**config.mk**
```make
export PLATFORM = asap7
export DESIGN_NAME = edge_event_collector
export DESIGN_NICKNAME = d
export VERILOG_FILES = /design/src/rtl/edge_pkg.sv /design/src/rtl/edge_lane_counter.sv /design/src/rtl/edge_event_collector.sv
export SDC_FILE = /design/constraint.sdc
export NUM_CORES = 1
export LEC_CHECK = 0
export BUFFER_PORTS_ARGS = -buffer_cell BUFx2_ASAP7_75t_R
export CAP_MARGIN = 20
export CORE_MARGIN = 1.5
export CORE_UTILIZATION = 57
export CORNER = BC
export CTS_CLUSTER_SIZE = 25
export DETAILED_ROUTE_END_ITERATION = 7
export GPL_TIMING_DRIVEN = 0
export PLACE_DENSITY = 0.84
export REMOVE_ABC_BUFFERS = 1
export SLEW_MARGIN = 20
export SYNTH_ARGS = -nofsm -noshare
export SYNTH_HDL_FRONTEND = slang
export SYNTH_SLANG_ARGS = --single-unit
```
**constraint.sdc**
```tcl
# times in ps, capacitances in fF
create_clock -name clk -period 562 [get_ports clk]
set_input_delay 56.2 -clock clk [delete_from_list [all_inputs] [get_ports clk]]
set_output_delay 56.2 -clock clk [all_outputs]
set_load 2 [all_outputs]
```
**src/rtl/edge_pkg.sv**
```systemverilog
// Shared definitions for the edge event collector: FSM state codes and lane index width helper.
package edge_pkg;

    typedef logic [1:0] state_t;

    localparam state_t ST_IDLE = 2'd0;
    localparam state_t ST_SCAN = 2'd1;
    localparam state_t ST_EMIT = 2'd2;

    // Lane index width, never narrower than one bit.
    function automatic int unsigned lane_w(input int unsigned lanes);
        return (lanes > 1) ? $clog2(lanes) : 1;
    endfunction

endpackage

```
**src/rtl/edge_lane_counter.sv**
```systemverilog
// Per-lane event counter with sticky overflow and handshake subtraction.
// EDGE_CNT_SAT_EN defined: saturate at all-ones; undefined: wrap modulo 2^CNT_W.
module edge_lane_counter #(
    parameter int unsigned CNT_W = 8
) (
    input  logic             clk,
    input  logic             resetn,
    input  logic             inc,
    input  logic             sub_en,
    input  logic [CNT_W-1:0] sub_val,
    output logic [CNT_W-1:0] count,
    output logic             ovf
);

    localparam logic [CNT_W-1:0] CNT_MAX = '1;

    logic [CNT_W-1:0] base_c;
    logic [CNT_W-1:0] count_d;
    logic             ovf_d;

    // Subtract the accepted snapshot first, then add this cycle's event.
    always_comb begin
        base_c  = sub_en ? (count - sub_val) : count;
        count_d = base_c;
        ovf_d   = sub_en ? 1'b0 : ovf;
        if (inc) begin
            if (!sub_en && (count == CNT_MAX)) begin
                ovf_d = 1'b1;
            end
`ifdef EDGE_CNT_SAT_EN
            count_d = (base_c == CNT_MAX) ? CNT_MAX : (base_c + CNT_W'(1));
`else
            count_d = base_c + CNT_W'(1);
`endif
        end
    end

    always_ff @(posedge clk) begin
        if (!resetn) begin
            count <= '0;
            ovf   <= 1'b0;
        end else begin
            count <= count_d;
            ovf   <= ovf_d;
        end
    end

endmodule

```
**src/rtl/edge_event_collector.sv**
```systemverilog
// Counts anyedge pulses per lane and, on flush, reads out one (lane, count) record per
// non-zero lane over a valid/ready port. Counter mode selected by EDGE_CNT_SAT_EN.
module edge_event_collector
    import edge_pkg::*;
#(
    parameter int unsigned LANES = 8,
    parameter int unsigned CNT_W = 8
) (
    input  logic                      clk,
    input  logic                      resetn,
    input  logic [LANES-1:0]          anyedge,
    input  logic                      flush,
    output logic                      out_valid,
    input  logic                      out_ready,
    output logic [lane_w(LANES)-1:0]  out_lane,
    output logic [CNT_W-1:0]          out_count,
    output logic [LANES-1:0]          overflow,
    output logic                      busy
);

    localparam int unsigned LANE_W = lane_w(LANES);
    localparam logic [LANE_W-1:0] LAST_IDX = LANE_W'(LANES - 1);

    state_t              state;
    state_t              state_d;
    logic [LANE_W-1:0]   idx;
    logic [LANE_W-1:0]   idx_d;
    logic                out_valid_d;
    logic [LANE_W-1:0]   out_lane_d;
    logic [CNT_W-1:0]    out_count_d;
    logic                hs_c;
    logic [LANES-1:0]    sub_en_c;
    logic [CNT_W-1:0]    lane_count [LANES];

    assign hs_c = out_valid & out_ready;

    for (genvar g = 0; g < LANES; g++) begin : g_lane
        assign sub_en_c[g] = hs_c && (out_lane == LANE_W'(g));

        edge_lane_counter #(
            .CNT_W (CNT_W)
        ) u_cnt (
            .clk     (clk),
            .resetn  (resetn),
            .inc     (anyedge[g]),
            .sub_en  (sub_en_c[g]),
            .sub_val (out_count),
            .count   (lane_count[g]),
            .ovf     (overflow[g])
        );
    end

    // Scan lanes in order; a non-empty lane is snapshotted and held until accepted.
    always_comb begin
        state_d     = state;
        idx_d       = idx;
        out_valid_d = out_valid;
        out_lane_d  = out_lane;
        out_count_d = out_count;
        case (state)
            ST_IDLE: begin
                if (flush) begin
                    state_d = ST_SCAN;
                    idx_d   = '0;
                end
            end
            ST_SCAN: begin
                if (lane_count[idx] != '0) begin
                    out_lane_d  = idx;
                    out_count_d = lane_count[idx];
                    out_valid_d = 1'b1;
                    state_d     = ST_EMIT;
                end else if (idx == LAST_IDX) begin
                    state_d = ST_IDLE;
                end else begin
                    idx_d = idx + LANE_W'(1);
                end
            end
            ST_EMIT: begin
                if (hs_c) begin
                    out_valid_d = 1'b0;
                    if (idx == LAST_IDX) begin
                        state_d = ST_IDLE;
                    end else begin
                        state_d = ST_SCAN;
                        idx_d   = idx + LANE_W'(1);
                    end
                end
            end
            default: begin
                state_d     = ST_IDLE;
                out_valid_d = 1'b0;
            end
        endcase
    end

    always_ff @(posedge clk) begin
        if (!resetn) begin
            state     <= ST_IDLE;
            idx       <= '0;
            out_valid <= 1'b0;
            out_lane  <= '0;
            out_count <= '0;
            busy      <= 1'b0;
        end else begin
            state     <= state_d;
            idx       <= idx_d;
            out_valid <= out_valid_d;
            out_lane  <= out_lane_d;
            out_count <= out_count_d;
            busy      <= (state_d != ST_IDLE);
        end
    end

endmodule

```
==> results of run 1 <==
==> layer usage <==
metal,vias to the layer above,global-route usage (%),part of all wire (%)
M1,4016,-,-
M2,5751,23.62,36
M3,723,21.14,50
M4,49,2.837,13
M5,4,1.339,1.2
M6,0,0,0.034
M7,-,0,0
==> logic make-up after synthesis <==
logic type                 share of synthesized area [%]
buffers and inverters                              7.862
adders and majority gates                          3.547
and+or+nand+nor                                    31.00
AOI/OAI and AO/OA                                  24.08
xor gates and xnor gates                           14.83
DFF                                                18.67
==> power by group <==
group	internal, mW	leakage, nW	switching (mW)
Combinational	0.562	87.3	0.452
Sequential	0.282	14.8	0.0997
Clock	0.0927	1.82	0.0905
==> sequential cells by signal (all words and copies together) (netlist names) <==
name                cells
g_lane.u_cnt.count     64
g_lane.u_cnt.ovf        8
out_count               8
idx                     3
out_lane                3
state                   2
busy                    1
out_valid               1
==> worst min-delay path by stage <==
stage	endpoint	slack, ps	cells past startpoint
after floorplan	g_lane[4].u_cnt.ovf	39	1
after global placement	g_lane[0].u_cnt.ovf	41	1
after detailed placement	g_lane[0].u_cnt.ovf	41	1
after CTS	g_lane[5].u_cnt.count[1]	27	3
after global routing	g_lane[5].u_cnt.count[1]	26	3
final	g_lane[5].u_cnt.count[1]	28	3
==> metrics by stage <==
step / hold WS (ps) / util (%) / total power, mW
after floorplan: 39.22 / - / 1.270
after global placement: 40.82 / 57.77 / 1.384
after detailed placement: 40.54 / 58.23 / 1.394
after CTS: 26.57 / 59.12 / 1.570
after global routing: 25.77 / 59.27 / 1.620
final: 27.81 / 59.27 / 1.578
==> cells in the mapped netlist (11+ instances only) <==
cell type | instances | area share (%)
OR5x1 | 37 | 3.1
AOI21x1 | 20 | 1.7
DFFHQNx1 | 90 | 19
XNOR2x2 | 95 | 11
AOI211x1 | 19 | 2.4
AND2x2 | 131 | 8.2
AO21x1 | 56 | 3.5
AND3x1 | 48 | 3.0
AND4x1 | 33 | 2.4
AO221x1 | 23 | 2.4
INVx1 | 89 | 2.8
OA211x2 | 60 | 5.0
NOR2x1 | 18 | 1.1
BUFx2 | 79 | 4.1
MAJx2 | 24 | 2.2
NAND2x1 | 106 | 6.6
OA21x2 | 36 | 2.6
AOI221x1 | 13 | 1.9
NAND3x1 | 11 | 1.3
XOR2x2 | 35 | 4.0
AO22x1 | 15 | 1.4
OR3x1 | 21 | 1.3
OR4x1 | 26 | 1.9
==> final cells by class <==
class / count / area share [%]
Tap cell: 114 / 2.327
Multi-Input combinational cell: 887 / 72.30
Clock inverter: 2 / 0.1225
Clock buffer: 14 / 1.378
Sequential cell: 90 / 18.38
Inverter: 92 / 2.858
Timing Repair Buffer: 38 / 2.633
==> placed cells by master (no fill, tap or decap), types with 8 or more instances in the layout <==
cell	synthesis	final
AND2x2	131	131
AND3x1	48	48
AND4x1	33	33
AO21x1	56	56
AO221x1	23	23
AO22x1	15	15
AOI211x1	19	19
AOI21x1	20	20
AOI221x1	13	13
BUFx2	79	34
BUFx4	0	9
DFFHQNx1	90	89
FAx1	9	9
INVx1	89	88
MAJx2	24	24
NAND2x1	106	106
NAND3x1	11	11
NOR2x1	18	18
OA211x2	60	60
OA21x2	36	36
OAI21x1	8	8
OR3x1	21	21
OR4x1	26	26
OR5x1	37	37
XNOR2x2	95	95
XOR2x2	35	35
==> worst max-delay path, cell delays in order (launching register included) <==
cell      delay, ps
DFFHQNx1        130
INVx1            61
BUFx10           38
FAx1             28
OR2x2            21
AO221x1          26
AO31x2           19
MAJx2            18
XNOR2x2          21
AND2x2           15
XNOR2x2          25
XNOR2x2          20
AND2x2           14
==> summary.md, run 1 <==
| Metric | Value |
|---|---|
| F_max | `2.204 GHz` |
| Synth cell types | `40` |
| H-tree depth | `3` |
| Setup Fix Bufs, Post-CTS | `0` |
| Worst R2R Setup Slack | `108 ps` |
| Clock transition at path regs | `21 ps` |
| Non-Filler Instances | `1237` |
| Initial DRC Count | `304` |
| Worst r2r path cells | `12` |
| Data required, critical path | `605 ps` |
| Setup CP Type | `register to register` |
| Wire length per cell | `2.404 µm` |
| MaxCap Viol Count | `0` |
| Slew Limit Fails | `0` |
| Share of layout cells above drive strength 1 | `41.05%` |
| Multi-input logic area | `103.3 µm²` |
| HPWL after detailed placement | `2105 µm` |
| CTS Hold Bufs | `0` |
| Worst setup SP type | `register` |
| Crit path from | `out_count[2]` |
| Worst Hold Class | `input pin to register` |
| Hold Vio Cnt, Final | `0` |
| R2R Path End | `g_lane[0].u_cnt.count[7]` |
| CTS resizes | `0` |
| WL final | `2974 µm` |
| Placed Instance Area | `140.3 µm²` |
| Vias | `10540` |
| DR pass1 iterations | `4` |
| TritonCTS clock tree | `built` |
| Syn-to-layout area delta | `1.618%` |
| Storage element area | `26.26 µm²` |
| Async S/R FF share, synth | `0%` |
| Root buf cell | `BUFx4` |
| CP endpoint kind | `register` |
| Netlist Area Pre-Place | `140.6 µm²` |
| Rows | `57` |
| Largest net degree at the start of global routing | `82` |
| Worst-case vdd ir drop | `3.788 mV` |
| TritonCTS Buffers | `9` |
| Rel. slew slack | `28.97%` |
| Total core area | `241.0 µm²` |
| Critical Path Fanout Max | `29` |
| Post-Synthesis Cells | `1159` |
| Die width | `18.70 µm` |
| Clk Latency, worst-skew pair | `51 ps` |
| Minimum clock period | `453.7 ps` |
| DRC viols | `0` |
| Worst setup margin | `108.3 ps` |
| Placed instance count | `1219` |
| Final setup skew | `3.667 ps` |
| Launch point of the worst reg-to-reg path | `out_count[2]` |
| I/O pin count | `33` |
| Fin nets | `1139` |
| Worst-margin pin slew | `227.3 ps` |
| Design area | `142.8 µm²` |
| Yosys warning total | `1` |
| RSZ-0062 raised after global routing | `false` |
| First-pass GRT wire length | `4614 µm` |
| M3 WL post-DR | `1482 µm` |
| Fillcell total | `1232` |
| Post-synthesis sequential area ratio | `18.67%` |
| Status | `finished, final reports clean` |
| CP arrival | `497 ps` |
| Leak Pwr | `104.0 nW` |
| Setup TNS | `0 ps` |
| Die area | `349.8 µm²` |
| Port Buffer Count | `32` |
| DRT antenna net count | `0` |
| RePlAce Congestion | `0.5910` |
| Total track usage | `10.13%` |
| Post-route clock period utilization | `80.73%` |
| Hold wc startpoint | `anyedge[5]` |
| PD cells | `11050 mW/mm²` |
| Critical Path Sink | `g_lane[0].u_cnt.count[7]` |
| DR WL M4 | `381 µm` |
| Die Height | `18.70 µm` |
| Overflow after GRT | `0` |
| Avg Vias per Cell | `8.523` |
| Vias in the first global route | `9349` |
| Avg Cell Area, Syn | `0.1213 µm²` |
| Sink Count | `90` |
| Deepest clock path buffer count | `2` |
| Yosys reg bits | `90` |
| M2 wire length | `1073 µm` |
| ANT cells | `0` |
| Final setup violation count | `0` |
| Most common flop cell mapped by yosys | `DFFHQNx1` |
| Pre-CTS WS | `31.42 ps` |
| Starting Density | `58.32%` |
No activity file was read; power rests on OpenSTA's default activity.
==> run 2: changes to the inputs <==
- clock period: 562 -> 450 ps (I/O delays scaled with it)
==> run 2 against run 1 <==
  * Power rose by 24%
  * Maximum frequency grew 4.2%
  * Setup slack got worse by 94 ps
  * Largest power group unchanged
  * Clock skew decreased by 0.066 ps
  * Critical endpoint is now g_lane[6].u_cnt.count[7]
  * Highest routed layer is now M5
  * Utilization fell by 0.13 points
  * Clock power is 25% higher
==> summary.md, run 2 (synthesis gave the netlist of run 1 again) <==
| Metric | Value |
|---|---|
| Clk Latency, worst-skew pair | `51 ps` |
| Top reg by flops | `g_lane.u_cnt.count` |
| Worst path max stage delay | `124 ps` |
| Die area | `349.8 µm²` |
| Critical Path Sink | `g_lane[6].u_cnt.count[7]` |
| Max FFs per register | `64` |
| WL final | `2964 µm` |
| Vias | `10510` |
| Hold Vio Cnt, Final | `0` |
| Initial DRC Count | `290` |
| Multi-input logic area | `103.3 µm²` |
| DRT antenna net count | `0` |
| I/O pin count | `33` |
| DRC viols | `0` |
| Placed Instance Area | `140.3 µm²` |
| Critical path's slowest cell | `DFFHQNx1` |
| Cell mode on critical path | `OA21x2` |
| Launch point of the worst reg-to-reg path | `out_count[4]` |
| Finished Core Util | `59.13%` |
| Rows | `57` |
| Worst Hold Class | `input pin to register` |
| Placed instance count | `1219` |
| Worst R2R Setup Slack | `14 ps` |
| Rel. slew slack | `28.02%` |
| Most frequent cells in the layout | `131 x AND2x2, 106 x NAND2x1, 95 x XNOR2x2` |
| Setup CP Type | `register to register` |
| MaxCap Viol Count | `0` |
| HPWL after detailed placement | `2105 µm` |
| CP arrival | `480 ps` |
| Share of layout cells above drive strength 1 | `41.12%` |
| F_max | `2.296 GHz` |
| Crit path from | `out_count[4]` |
| Largest regs | `g_lane.u_cnt.count x64, g_lane.u_cnt.ovf x8, out_count x8` |
| Largest net degree at the start of global routing | `82` |
| Final setup skew | `3.601 ps` |
| Starting Density | `58.32%` |
| CTS Hold Bufs | `0` |
| ANT cells | `0` |
| Worst r2r path cells | `9` |
| Status | `finished, final reports clean` |
| Final setup violation count | `0` |
| Fin nets | `1137` |
| RSZ-0062 raised after global routing | `false` |
| R2R Path End | `g_lane[6].u_cnt.count[7]` |
| TritonCTS Buffers | `9` |
| Overflow after GRT | `0` |
| Die Height | `18.70 µm` |
| Commonest non-fill, non-tap cell in the layout | `AND2x2` |
| Vias in the first global route | `9349` |
| PD cells | `13780 mW/mm²` |
| Clock transition at path regs | `22 ps` |
| Worst setup SP type | `register` |
| Post-route clock period utilization | `96.79%` |
| Total core area | `241.0 µm²` |
| Die width | `18.70 µm` |
| Syn-to-layout area delta | `1.389%` |
| Slew Limit Fails | `0` |
| RePlAce Congestion | `0.5910` |
| H-tree depth | `3` |
| Hold Worst Slack | `16.55 ps` |
| Wire length per cell | `2.400 µm` |
| Critical Path Fanout Max | `35` |
| Port Buffer Count | `32` |
| Sink Count | `90` |
| Non-Filler Instances | `1235` |
| Fillcell total | `1230` |
| Worst-case vdd ir drop | `5.137 mV` |
| Minimum clock period | `435.5 ps` |
| Root buf cell | `BUFx4` |
| First-pass GRT wire length | `4614 µm` |
| Leak Pwr | `103.6 nW` |
| Worst-margin pin slew | `230.3 ps` |
| CP cell instances | `INVx2 -> NAND2x1 -> AND5x1 -> OR5x1 -> OA21x2 -> XNOR2x2 -> AND4x1 -> OA21x2 -> OA21x2` |
| DR pass1 iterations | `4` |
| TritonCTS clock tree | `built` |
| Avg Vias per Cell | `8.508` |
| Design area | `142.5 µm²` |
| CP endpoint kind | `register` |
| Total track usage | `10.13%` |
| Storage element area | `26.27 µm²` |
| Data required, critical path | `494 ps` |
| Deepest clock path buffer count | `2` |
-- run 2: changes by cell type in the layout (fill, tap and decap cells not counted), sizes merged --
cell,previous run,this run
BUF,52,50
-- run 2: how the worst min path moves through the flow --
stage / from / to / slack (ps) / cells past startpoint
global placement: g_lane[0].u_cnt.ovf / g_lane[0].u_cnt.ovf / 41 / 1
finish: anyedge[5] / g_lane[5].u_cnt.count[1] / 17 / 3
detailed placement: g_lane[0].u_cnt.ovf / g_lane[0].u_cnt.ovf / 41 / 1
CTS: anyedge[5] / g_lane[5].u_cnt.count[1] / 15 / 3
floorplan: g_lane[4].u_cnt.ovf / g_lane[4].u_cnt.ovf / 39 / 1
global route: anyedge[5] / g_lane[5].u_cnt.count[1] / 15 / 3
-- run 2: layout make-up --
cell class	count	share of cell area, %
inverters	92	2.875
multi-input cells	887	72.46
clock buffers	14	1.381
flip-flops and latches	90	18.43
repair buffers	36	2.394
clock inverters	2	0.1228
well taps	114	2.332
-- run 2: stage by stage --
step / worst slack [ps] / TNS [ps] / power [mW]
final: 14.46 / 0 / 1.964
after global routing: 7.440 / 0 / 2.016
after CTS: 23.61 / 0 / 1.952
after detailed placement: -80.58 / -1276 / 1.742
after global placement: -76.90 / -1354 / 1.728
after floorplan: -19.16 / -28.53 / 1.586
-- run 2: report_power, final --
part | switching (mW) | internal [mW] | leakage (nW) | total (mW)
Clock | 0.113 | 0.116 | 1.82 | 0.229
Combinational | 0.563 | 0.695 | 86.9 | 1.26
Sequential | 0.125 | 0.353 | 14.9 | 0.478
-- run 2: worst max-delay path, delay by kind of cell (launching register included) --
kind                      cells  cell delay, ps
xor gates and xnor gates      1              24
and+or+nand+nor               4             124
DFF                           1             124
AOI/OAI and AO/OA             3              50
buffers and inverters         1              90
-- run 2: per-layer routing --
| metal | global-route usage (%) | vias to the layer above | wire (µm) | part of all wire [%] |
|---|---|---|---|---|
| M1 | - | 4011 | - | - |
| M2 | 23.62 | 5761 | 1071 | 36 |
| M3 | 21.14 | 692 | 1479 | 50 |
| M4 | 2.837 | 43 | 380 | 13 |
| M5 | 1.339 | 0 | 33 | 1.1 |
| M6 | 0 | 0 | 0 | 0 |
| M7 | 0 | - | 0 | 0 |
-- run 2: repair_timing --
item	CTS	global route
endpoints found under the setup margin	40	0
setup buffers	0	0
resized for setup	2	0
==> run 3: changes to the inputs <==
- CORE_MARGIN: 1.5 -> default
- SETUP_SLACK_MARGIN: default -> 30.0
- SYNTH_HIERARCHICAL: default -> 1
- SYNTH_MINIMUM_KEEP_SIZE: default -> 0
==> run 3 against run 2 <==
  * Combinational power grew 31%
  * Sequential share of layout area grew 0.17 points
  * Non-clock buffer count grew 1
  * Register-to-register slack gained 85 ps
  * Die area shrank 14%
  * Maximum frequency grew 24%
  * Flip-flop and latch count is the same
  * Area after synthesis shrank 3.9%
  * Highest routed layer unchanged
==> summary.md, run 3 <==
| Metric | Value |
|---|---|
| WL final | `2529 µm` |
| Placed Instance Area | `138.8 µm²` |
| Yosys top cell by area | `DFFHQNx1` |
| Hold Vio Cnt, Final | `0` |
| Worst path max stage delay | `76 ps` |
| Hold Worst Slack | `27.66 ps` |
| Grt M3 use | `22.16%` |
| M2 Track Usage GR | `23.47%` |
| Sink Count | `90` |
| MaxCap Viol Count | `0` |
| Slew Limit Fails | `0` |
| CTS Hold Bufs | `0` |
| TritonCTS Buffers | `9` |
| M4 usage | `1.816%` |
| R2R Path End | `g_lane[7].u_cnt/count[7]` |
| Worst Hold Class | `input pin to register` |
| Most frequent cell after synthesis | `INVx1` |
| Starting Density | `58.26%` |
| RSZ-0062 raised after global routing | `false` |
| Hold depth | `4` |
| Largest net degree at the start of global routing | `79` |
| Total core area | `231.9 µm²` |
| CP arrival | `389 ps` |
| Final Power | `2.300 mW` |
| Wire length per cell | `1.985 µm` |
| Port Buffer Count | `32` |
| CTS resizes | `0` |
| Critical Path Fanout Max | `26` |
| Setup TNS | `0 ps` |
| Finished Core Util | `60.83%` |
| Root buf cell | `BUFx4` |
| Synth cell types | `41` |
| Max FFs per register | `64` |
| Most Crowded Layer GR | `M2` |
| Cell mode on critical path | `OA211x2` |
| Die area | `302.6 µm²` |
| F_max | `2.852 GHz` |
| Die Height | `17.39 µm` |
| Yosys reg bits | `90` |
| Setup CP Type | `register to register` |
| Placed instance count | `1259` |
| Status | `finished, final reports clean` |
| CP endpoint kind | `register` |
| Most frequent cells in the layout | `173 x INVx1, 132 x AND2x2, 107 x NAND2x1` |
| Hold wc startpoint | `anyedge[0]` |
| Largest regs | `g_lane.u_cnt/count x64, g_lane.u_cnt/ovf x8, out_count x8` |
| Final setup violation count | `0` |
| Initial DRC Count | `189` |
| Deepest clock path buffer count | `2` |
| Synth top area cells | `DFFHQNx1 19%, XNOR2x2 10%, AND2x2 8.5%` |
| Worst-case vdd ir drop | `6.426 mV` |
| Clk Latency, worst-skew pair | `51 ps` |
| DRT antenna net count | `0` |
| Avg Cell Area, Syn | `0.1180 µm²` |
| TritonCTS clock tree | `built` |
| Post-route clock period utilization | `77.91%` |
| RePlAce Congestion | `0.5590` |
| I/O pin count | `33` |
| ANT cells | `0` |
| Commonest non-fill, non-tap cell in the layout | `INVx1` |
| Clock transition at path regs | `22 ps` |
| Avg Vias per Cell | `7.758` |
| Non-Filler Instances | `1274` |
| Launch point of the worst reg-to-reg path | `out_count[1]` |
| Post-synthesis sequential area ratio | `19.43%` |
| Vias | `9884` |
| Netlist Area Pre-Place | `135.1 µm²` |
| Share of layout cells above drive strength 1 | `41.91%` |
| Worst-margin pin slew | `221.6 ps` |
| Overflow after GRT | `0` |
| H-tree depth | `3` |
| Syn-to-layout area delta | `4.414%` |
| Data required, critical path | `489 ps` |
| Worst setup SP type | `register` |
| Leak Pwr | `103.9 nW` |
| Worst R2R Setup Slack | `99 ps` |
| Critical path's slowest cell | `INVx1` |
| Hold Path End | `g_lane[0].u_cnt/ovf` |
| Final setup skew | `3.885 ps` |
| CP cell instances | `INVx1 -> OA211x2 -> OA22x2 -> MAJx2 -> OA211x2 -> OR5x1 -> OA211x2 -> AND3x2 -> NOR3x1` |
| Rows | `56` |
| Setup Fix Bufs, Post-CTS | `0` |
| Design area | `141.0 µm²` |
| DRC viols | `0` |
| Synth cell count leaders | `174 x INVx1, 132 x AND2x2, 107 x NAND2x1, 90 x DFFHQNx1, 88 x XNOR2x2` |
| Async S/R FF share, synth | `0%` |
| Fin nets | `1178` |
| Die width | `17.39 µm` |
| PD cells | `16300 mW/mm²` |
| Yosys warning total | `40` |
| Vias in the first global route | `8902` |
| Worst setup margin | `99.41 ps` |
| Post-Synthesis Cells | `1145` |
| Worst r2r path cells | `9` |
| Post-synth top area share | `19.43%` |
| HPWL after detailed placement | `1860 µm` |
| Most common flop cell mapped by yosys | `DFFHQNx1` |
| Minimum clock period | `350.6 ps` |
| First-pass GRT wire length | `4084 µm` |
| Total track usage | `10.19%` |
| Pre-CTS WS | `104.6 ps` |
| DR pass1 iterations | `4` |
| Rel. slew slack | `30.75%` |
| Top reg by flops | `g_lane.u_cnt/count` |
==> run 3: changes by cell type after synthesis, moves of 10 or more <==
| cell | previous run | this run |
|---|---|---|
| OA21x2 | 36 | 17 |
| AOI221x1 | 13 | 0 |
| OR5x1 | 37 | 8 |
| AO21x1 | 56 | 25 |
| BUFx2 | 79 | 28 |
| NOR3x1 | 7 | 32 |
| OA211x2 | 60 | 75 |
| AND4x1 | 33 | 0 |
| OAI21x1 | 8 | 18 |
| AO221x1 | 23 | 10 |
| OR2x2 | 7 | 27 |
| INVx1 | 89 | 174 |
==> run 3: how the worst max path moves through the flow <==
stage | start | end | slack (ps) | depth (start not counted)
after floorplan | idx[0] | out_count[2] | 71 | 8
after global placement | idx[0] | out_count[2] | 29 | 8
after detailed placement | out_count[1] | g_lane[3].u_cnt/count[6] | 105 | 9
after CTS | out_count[1] | g_lane[0].u_cnt/count[7] | 103 | 9
after global routing | out_count[1] | g_lane[7].u_cnt/count[6] | 92 | 9
final | out_count[1] | g_lane[7].u_cnt/count[7] | 99 | 9
==> run 3: where the power goes <==
group	internal, mW	leakage, nW	total (mW)	switching [mW]
clock	0.129	2.00	0.241	0.112
sequential	0.366	14.8	0.408	0.0415
combinational	0.798	87.2	1.65	0.852
==> run 3: worst max-delay path, delay by kind of cell (launching register included) <==
kind / cells / cell delay, ps
adder cells (fa/ha/maj): 1 / 28
AND/OR/NAND/NOR: 3 / 56
AO/OA/AOI/OAI: 4 / 134
flip-flops: 1 / 38
buffers and inverters: 1 / 76
==> run 3: area by class of cell <==
type | count | area [µm²]
fill | 1203 | 90.83
sequential | 90 | 26.24
clock inverter | 1 | 0.1021
timing repair buffer | 37 | 3.470
tap | 112 | 3.266
multi-input combinational | 844 | 98.02
inverter | 176 | 7.771
clock buffer | 14 | 2.172
==> run 3: per-layer routing <==
layer  up-vias  wire length, µm
M7           -                0
M6           0                0
M5           0               36
M4          36              261
M3         537             1308
M2        5414              923
M1        3897                -
==> run 3: cell families (layout without fill, tap and decap cells) <==
| family | count (synthesis) | in the layout | share of synthesized area, % |
|---|---|---|---|
| AND/OR/NAND/NOR | 450 | 450 | 32.38 |
| AO/OA/AOI/OAI | 240 | 240 | 22.33 |
| buffers and inverters | 211 | 228 | 8.009 |
| XOR/XNOR | 114 | 114 | 13.53 |
| flip-flops | 90 | 90 | 19.43 |
| adder cells (fa/ha/maj) | 40 | 40 | 4.317 |
